$ cat src/rtl/seq_loader_avalon.sv
// Avalon-MM loader that buffers two packed DNA sequences and their lengths, then
// runs and holds the med_solver core. Optional feature macro: LOAD_CHECKSUM_EN.
module seq_loader_avalon #(
  parameter int MAX_LEN1 = 46,
  parameter int MAX_LEN2 = 46
) (
  input  logic                    clk,
  input  logic                    rst,
  input  logic [5:0]              avm_main_address,
  input  logic [7:0]              avm_main_byteenable,
  input  logic                    avm_main_read,
  output logic [63:0]             avm_main_readdata,
  input  logic                    avm_main_write,
  input  logic [63:0]             avm_main_writedata,
  output logic                    solver_rst,
  output logic [7:0]              len1,
  output logic [7:0]              len2,
  output logic [2*MAX_LEN1-1:0]   seq1,
  output logic [2*MAX_LEN2-1:0]   seq2,
  input  logic                    finished
);

  typedef enum logic [1:0] {
    ST_IDLE = 2'd0,
    ST_RUN  = 2'd1,
    ST_DONE = 2'd2
  } state_t;

  localparam logic [5:0] A_CTRL = 6'd0;
  localparam logic [5:0] A_LEN  = 6'd1;
  localparam logic [5:0] A_SEQ1 = 6'd2;
  localparam logic [5:0] A_SEQ2 = 6'd3;
  localparam logic [5:0] A_CSUM = 6'd4;
  localparam logic [7:0] L1 = 8'(MAX_LEN1);
  localparam logic [7:0] L2 = 8'(MAX_LEN2);

  state_t                  r_state;
  logic                    r_solver_rst;
  logic                    r_err;
  logic                    r_done;
  logic [7:0]              r_wptr1;
  logic [7:0]              r_wptr2;
  logic [7:0]              r_len1_reg;
  logic [7:0]              r_len2_reg;
  logic [7:0]              r_len1;
  logic [7:0]              r_len2;
  logic [2*MAX_LEN1-1:0]   r_seq1;
  logic [2*MAX_LEN2-1:0]   r_seq2;

  logic                    w_wr_ctrl;
  logic                    w_start;
  logic                    w_clear;
  logic                    w_wr_len;
  logic                    w_wr_seq1;
  logic                    w_wr_seq2;
  logic                    w_busy;
  logic                    w_room1;
  logic                    w_room2;
  logic                    w_len_ok;
  logic [8:0]              w_sum1;
  logic [8:0]              w_sum2;
  logic [7:0]              w_wptr1_next;
  logic [7:0]              w_wptr2_next;
  logic [2*MAX_LEN1-1:0]   w_seq1_next;
  logic [2*MAX_LEN2-1:0]   w_seq2_next;
  logic [63:0]             w_rdata;
  logic                    w_unused_be;

  assign w_unused_be = ^avm_main_byteenable;

  assign w_wr_ctrl = avm_main_write && (avm_main_address == A_CTRL);
  assign w_start   = w_wr_ctrl && avm_main_writedata[0];
  assign w_clear   = w_wr_ctrl && avm_main_writedata[1];
  assign w_wr_len  = avm_main_write && (avm_main_address == A_LEN);
  assign w_wr_seq1 = avm_main_write && (avm_main_address == A_SEQ1);
  assign w_wr_seq2 = avm_main_write && (avm_main_address == A_SEQ2);
  assign w_busy    = (r_state == ST_RUN);

  assign w_room1 = (r_wptr1 != L1);
  assign w_room2 = (r_wptr2 != L2);

  // Pointers never exceed the buffer size, so min(wptr, MAX_LEN) is just wptr.
  assign w_len_ok = (r_len1_reg != 8'd0) && (r_len1_reg <= r_wptr1) &&
                    (r_len2_reg != 8'd0) && (r_len2_reg <= r_wptr2);

  assign w_sum1       = {1'b0, r_wptr1} + 9'd32;
  assign w_sum2       = {1'b0, r_wptr2} + 9'd32;
  assign w_wptr1_next = (w_sum1 > {1'b0, L1}) ? L1 : w_sum1[7:0];
  assign w_wptr2_next = (w_sum2 > {1'b0, L2}) ? L2 : w_sum2[7:0];

  // Bases landing at or beyond the buffer end are simply not stored.
  always_comb begin : seq1_insert
    logic [7:0] off;
    off         = 8'd0;
    w_seq1_next = r_seq1;
    for (int k = 0; k < MAX_LEN1; k++) begin
      off = 8'(k) - r_wptr1;
      if ((8'(k) >= r_wptr1) && (off < 8'd32))
        w_seq1_next[2*k +: 2] = avm_main_writedata[{off[4:0], 1'b0} +: 2];
    end
  end

  always_comb begin : seq2_insert
    logic [7:0] off;
    off         = 8'd0;
    w_seq2_next = r_seq2;
    for (int k = 0; k < MAX_LEN2; k++) begin
      off = 8'(k) - r_wptr2;
      if ((8'(k) >= r_wptr2) && (off < 8'd32))
        w_seq2_next[2*k +: 2] = avm_main_writedata[{off[4:0], 1'b0} +: 2];
    end
  end

  always_ff @(posedge clk or posedge rst) begin
    if (rst) begin
      r_state      <= ST_IDLE;
      r_solver_rst <= 1'b1;
      r_err        <= 1'b0;
      r_done       <= 1'b0;
      r_wptr1      <= 8'd0;
      r_wptr2      <= 8'd0;
      r_len1_reg   <= 8'd0;
      r_len2_reg   <= 8'd0;
      r_len1       <= 8'd0;
      r_len2       <= 8'd0;
      r_seq1       <= '0;
      r_seq2       <= '0;
    end else if (w_clear) begin
      // CLEAR beats a simultaneous START and aborts a running solver.
      r_state      <= ST_IDLE;
      r_solver_rst <= 1'b1;
      r_err        <= 1'b0;
      r_done       <= 1'b0;
      r_wptr1      <= 8'd0;
      r_wptr2      <= 8'd0;
    end else begin
      case (r_state)
        ST_IDLE: begin
          if (w_wr_seq1) begin
            if (w_room1) begin
              r_seq1  <= w_seq1_next;
              r_wptr1 <= w_wptr1_next;
            end else begin
              r_err <= 1'b1;
            end
          end
          if (w_wr_seq2) begin
            if (w_room2) begin
              r_seq2  <= w_seq2_next;
              r_wptr2 <= w_wptr2_next;
            end else begin
              r_err <= 1'b1;
            end
          end
          if (w_wr_len) begin
            r_len1_reg <= avm_main_writedata[7:0];
            r_len2_reg <= avm_main_writedata[15:8];
          end
          if (w_start) begin
            if (w_len_ok) begin
              r_len1       <= r_len1_reg;
              r_len2       <= r_len2_reg;
              r_state      <= ST_RUN;
              r_solver_rst <= 1'b0;
            end else begin
              r_err <= 1'b1;
            end
          end
        end
        ST_RUN: begin
          if (w_wr_seq1 || w_wr_seq2 || w_wr_len || w_start)
            r_err <= 1'b1;
          if (finished) begin
            r_state      <= ST_DONE;
            r_solver_rst <= 1'b1;
            r_done       <= 1'b1;
          end
        end
        ST_DONE: begin
          if (w_wr_seq1 || w_wr_seq2 || w_wr_len || w_start)
            r_err <= 1'b1;
        end
        default: begin
          r_state      <= ST_IDLE;
          r_solver_rst <= 1'b1;
        end
      endcase
    end
  end

`ifdef LOAD_CHECKSUM_EN
  logic [15:0] r_cksum;
  logic [15:0] w_fold;
  logic        w_seq_accept;

  assign w_fold = avm_main_writedata[15:0]  ^ avm_main_writedata[31:16] ^
                  avm_main_writedata[47:32] ^ avm_main_writedata[63:48];
  assign w_seq_accept = (r_state == ST_IDLE) &&
                        ((w_wr_seq1 && w_room1) || (w_wr_seq2 && w_room2));

  always_ff @(posedge clk or posedge rst) begin
    if (rst)
      r_cksum <= 16'd0;
    else if (w_clear)
      r_cksum <= 16'd0;
    else if (w_seq_accept)
      r_cksum <= {r_cksum[14:0], r_cksum[15]} ^ w_fold;
  end
`endif

  always_comb begin
    w_rdata = 64'd0;
    if (avm_main_read) begin
      case (avm_main_address)
        A_CTRL: w_rdata = {32'd0, r_wptr2, r_wptr1, 6'd0, r_state, 5'd0,
                           r_err, r_done, w_busy};
        A_LEN:  w_rdata = {48'd0, r_len2_reg, r_len1_reg};
`ifdef LOAD_CHECKSUM_EN
        A_CSUM: w_rdata = {48'd0, r_cksum};
`else
        A_CSUM: w_rdata = 64'd0;
`endif
        default: w_rdata = 64'd0;
      endcase
    end
  end

  assign avm_main_readdata = w_rdata;
  assign solver_rst        = r_solver_rst;
  assign len1              = r_len1;
  assign len2              = r_len2;
  assign seq1              = r_seq1;
  assign seq2              = r_seq2;

endmodule
$ cat config.mk
export PLATFORM = ihp-sg13g2
export DESIGN_NAME = seq_loader_avalon
export DESIGN_NICKNAME = d
export VERILOG_FILES = /design/src/rtl/seq_loader_avalon.sv
export SDC_FILE = /design/constraint.sdc
export NUM_CORES = 1
export LEC_CHECK = 0
export ABC_AREA = 1
export BUFFER_PORTS_ARGS = -buffer_cell sg13g2_buf_2
export CELL_PAD_IN_SITES_DETAIL_PLACEMENT = 0
export CELL_PAD_IN_SITES_GLOBAL_PLACEMENT = 1
export CORE_ASPECT_RATIO = 1.25
export CORE_MARGIN = 24
export CORE_UTILIZATION = 44
export CTS_BUF_LIST = sg13g2_buf_16
export CTS_CLUSTER_DIAMETER = 50
export CTS_CLUSTER_SIZE = 6
export DETAILED_ROUTE_END_ITERATION = 8
export PLACE_DENSITY = 0.86
export SYNTH_ARGS = -nofsm -noshare
export SYNTH_HDL_FRONTEND = slang
export SYNTH_SLANG_ARGS = --single-unit
$ cat constraint.sdc
create_clock -name clk -period 11.1 [get_ports clk]
set_clock_uncertainty 0.05 [all_clocks]
set_input_delay 2.22 -clock clk [delete_from_list [all_inputs] [get_ports clk]]
set_output_delay 2.22 -clock clk [all_outputs]
set_load 0.02 [all_outputs]
**Word level (Yosys, flattened, before mapping)**

Index checks and enable logic that the tools add are counted.

- Word-level logic and storage cells: 738
- Register bits after elaboration: 237
- Output and inout port bits: 265
- Input bits: 83

- Multiplexer cells: 33
- $lt $le $gt $ge: 188
- Shift-type cells: 92
- Bitwise logic cells: 1
- Reduce and logical (&&, ||, !) cells: 216
- Add/sub/neg operators: 94
- Eq/ne operators: 12

Operator list:

| operator | number |
|---|---|
| $shiftx 64x7->2 | 92 |
| $lt 8x6->1 const B | 92 |
| $reduce_and 5->1 | 92 |
| $ge 5x8->1 const A | 32 |
| $sub 5x8->8 const A | 32 |
| $ge 6x8->1 const A | 28 |
| $sub 6x8->8 const A | 28 |
| $ge 4x8->1 const A | 16 |
| $sub 4x8->8 const A | 16 |
| $logic_and 1x1->1 | 101 |
| $mux 8 | 10 |
| $ge 3x8->1 const A | 8 |
| $pmux 32 s2 | 1 |
| $sub 3x8->8 const A | 8 |
| $ge 1x8->1 const A | 4 |
| $ge 2x8->1 const A | 4 |
| $mux 32 | 1 |
| $sub 1x8->8 const A | 4 |
| $sub 2x8->8 const A | 4 |
| $add 8x6->9 const B | 2 |
| $gt 9x6->1 const B | 2 |
| $le 8x8->1 | 2 |
| $ne 8x6->1 const B | 2 |
| $reduce_bool 8->1 | 2 |
| other kinds (22) | 53 |

**Logic depth before layout (Yosys ltp)**

- Depth after elaboration: 9
- Gate-level depth with buffers: 14
- Depth with buffers taken out: 11

**Least setup slack after synthesis**

No wires, ideal clock.

- Kind: input to output
- From: in avm_main_address[0]
- To: out avm_main_readdata[18]
- Stages on the path: 6
- Buffers on the path: 1
- Required time: 8.830 ns
- Arrival time: 3.014 ns
- Setup slack: 5.816 ns
- Path through: inv_1 nand4_1 nor2_1 inv_1 nor2b_1 buf_1

- Word-level cells in the longest chain between the ends: 3
- Elaborated cells on any way between the ends: 4
- Classes of those cells: eq/ne: 1; mux: 2; reduce/logical: 1

RTL lines:

| element | RTL line | RTL |
|---|---|---|
| from (decl) | 9 | `input logic [5:0] avm_main_address,` |
| $eq 6x1->1 / $logic_not 6->1 (equally long branches) | 214 | `case (avm_main_address)` |
| $pmux 32 s2 * | 214 |  |
| $mux 32 * | 213 | `if (avm_main_read) begin` |
| to (decl) | 12 | `output logic [63:0] avm_main_readdata,` |

Mark *: on every way between the ends. The rest lies on a longest branch, timed or not.

**Worst setup path in the final report**

- From: in avm_main_address[2]
- To: out avm_main_readdata[13]

The elaborated chain is that of the path after synthesis.

==> impl_metrics.tcl <==
set metrics [dict create \
    outcome "finished, final reports clean" \
    synth-xor-area-share 0 \
    switching_share 0.184 \
    max_stage_delay_ns 0.18 \
    drc_errors 0 \
    yosysWarningCount 1 \
    cts_tree "built" \
    taps 0 \
    cp_slowest_cell "buf_1" \
    post_route_cells_drive_above_1_share 0.239 \
    final_area_sq_um 24700 \
    hold_buffers 0 \
    critPathMaxFanout 8 \
    num_rows 61 \
    dieArea_sq_um 67300 \
    syn_inst 1147 \
    hold_viol_final 0 \
    nets 1627 \
    fin_crit_ns 5.43 \
    cp_top_family "simple AND/OR/NAND/NOR gates" \
    seq_power_share 0.509 \
    cts_resized 0 \
    yosys.area.top_type "dfrbpq_1" \
    grt_pass1_vias 9476 \
    die_x_um 237 \
    cts_setup_buffers 0 \
    n_fill_cell 2381 \
    hpwl_um 42300 \
    drtAntennaViolNets 0 \
    path_class "input pin to primary output" \
    numClockSinks 225 \
    grt_max_degree 9 \
    wl_per_cell_um 33.7 \
    fmax_mhz 184 \
    setup_viol 0 \
    cts_buffer_depth 3 \
    drv_cap 0 \
    rsz0062_at_grt "false" \
    post-place-ws_ns 5.66 \
    drt-initial-drc-count 685 \
    power.internal_mw 1.84 \
    power_frac_comb 0.083 \
    clk_latency_ns 0.26 \
    required_ns 8.83 \
    grt_pass1_wl_um 75100 \
    netSwitchingPower_uw 417 \
    antenna_found_initial 0 \
    synth_area_sq_um 19600 \
    insertedDiodeCount 0 \
    clk_pin_slew_worst_paths_ns 0.02 \
    areaGrowthSynthToFinish_pct 25.7 \
    vias 9291 \
    synth_comb_area_leader "simple AND/OR/NAND/NOR gates" \
    power_mw 2.26 \
    worst_setup_path_start_kind "input pin" \
    end_kind "primary output" \
    drt-total-wl_um 52300 \
    ctsHtreeMaxLevel 3 \
    synth_cell_types 26 \
    ir_drop_uv 1130 \
    fin_tns_setup_ns 0 \
    slew_viol_final 0 \
    pwr-share-clk 0.407 \
    via_per_inst 5.99 \
    cts_buffers 49 \
    grt_overflow 0 \
    seq_area_frac_synth 0.561 \
    start_util 0.451 \
    powerDensity_nw_per_um2 91.6 \
    root_buffer "buf_16" \
    grtUsageTotal 0.0998 \
    relSlewSlack 0.751 \
    gp_congestion 0.561 \
    synth.avg_cell_area_sq_um 17.1 \
    synth_compound_area_frac 0.126 \
    core_area_sq_um 43500 \
    finalCritPeriodShare 0.489 \
    synth_mux_area_frac 0.0859 \
    path_buf_inv 3 \
    fin_util 0.567 \
    synth-simple-area-share 0.134 \
    port_buffers 299 \
    io_pins 348 \
    drv_fanout 0 \
    yosysTopAreaCellShare 0.561 \
    dpl_cell_area_sq_um 22400 \
    fin_ws_ns 5.67 \
    worstMarginPinSlew_ns 0.624 \
    die_y_um 284 \
    dr.pass1.iters 5 \
    holdCritPathClass "flip-flop to flip-flop" \
    leakage_nw 1340 \
    crit_chain "buf_2 -> nor2_2 -> nand3_1 -> nor2_1 -> nand2_1 -> buf_1 -> nor2_1 -> buf_2" \
    crit_arrival_ns 3.16 \
    synth_area_leaders "dfrbpq_1 (56%), mux2_1 (8.6%), nor2_1 (5.5%)" \
    ys_ff_latch 225 \
]
-- layout by cell type, fill, tap and decap left out, types with 56 or more instances in the layout --
master,n
buf_2,299
nor2_1,148
dfrbpq_1,225
mux2_1,93
buf_1,124
a22oi_1,56
a21oi_1,81
nand2_1,127
o21ai_1,81
inv_1,131
-- synthesized netlist by cell type --
library cell,count
nand2_1,127
mux2_1,93
buf_4,14
a21o_1,31
a22oi_1,56
and2_1,4
nor2_2,5
nand2_2,9
nor2b_1,3
buf_1,79
dfrbpq_1,225
buf_2,14
inv_1,126
a21oi_1,81
nand3b_1,1
nor2_1,148
nor2b_2,2
nand2b_1,1
nor3_1,10
o21ai_1,81
buf_8,8
buf_16,1
nand3_1,20
nand4_1,4
tielo,1
nor3_2,3
-- final timing paths --
| path | from | endpoint | slack (ns) | depth (start not counted) |
|---|---|---|---|---|
| hold / removal | len2[7] | len2[7] | 0.22 | 1 |
| setup reg to reg | r_state[0] | seq1[55] | 8.88 | 8 |
| min in group asynchronous | rst | seq2[83] | 2.23 | 2 |
| setup / recovery | avm_main_address[2] | avm_main_readdata[13] | 5.67 | 8 |
| hold reg to reg | len2[7] | len2[7] | 0.22 | 1 |
| max in group asynchronous | rst | r_state[0] | 7.36 | 8 |
-- per-stage QoR --
stage | hold slack (ns) | instances
global placement | 0.219 | 1493
finish | 0.225 | 1551
detailed placement | 0.219 | 1493
global route | 0.241 | 1551
CTS | 0.226 | 1551
floorplan | 0.215 | 1186
-- cell type report --
cell class                      instances  area (sq um)  share of cell area
Timing Repair Buffer                  423          3610               0.146
Sequential cell                       225         11000               0.447
Multi-Input combinational cell        679          6780               0.275
Tie cell                               40           290              0.0118
Clock buffer                           49          2220              0.0901
Clock inverter                          9          59.9             0.00243
Inverter                              126           686              0.0278
-- power by group through the flow --
stage / combinational, mW / clock (mW) / sequential [mW]
final: 0.188 / 0.921 / 1.15
after global routing: 0.207 / 0.953 / 1.15
after detailed placement: 0.187 / 0 / 1.16
after floorplan: 0.0891 / 0 / 1.19
after CTS: 0.188 / 0.922 / 1.15
after global placement: 0.184 / 0 / 1.16
-- worst reg2reg max path: cells and delay by family (launching register included) --
| family | cells | stage delay, ns |
|---|---|---|
| buffers and inverters | 4 | 0.95 |
| AND/OR/NAND/NOR | 3 | 0.66 |
| flip-flops | 1 | 0.22 |
| multiplexers | 1 | 0.21 |
-- routing by layer --
metal / part of all wire / GRT usage / routed length [um]
Metal2: 0.53 / 0.253 / 27700
Metal5: 0 / 0 / 0
Metal3: 0.43 / 0.155 / 22700
Metal4: 0.035 / 0.000960 / 1850
-- kinds of logic after synthesis --
logic type,after synthesis
AOI/OAI and AO/OA,249
buffers and inverters,242
DFF,225
muxes,93
other,1
and+or+nand+nor,337
Power figures use the tool's default switching activity.
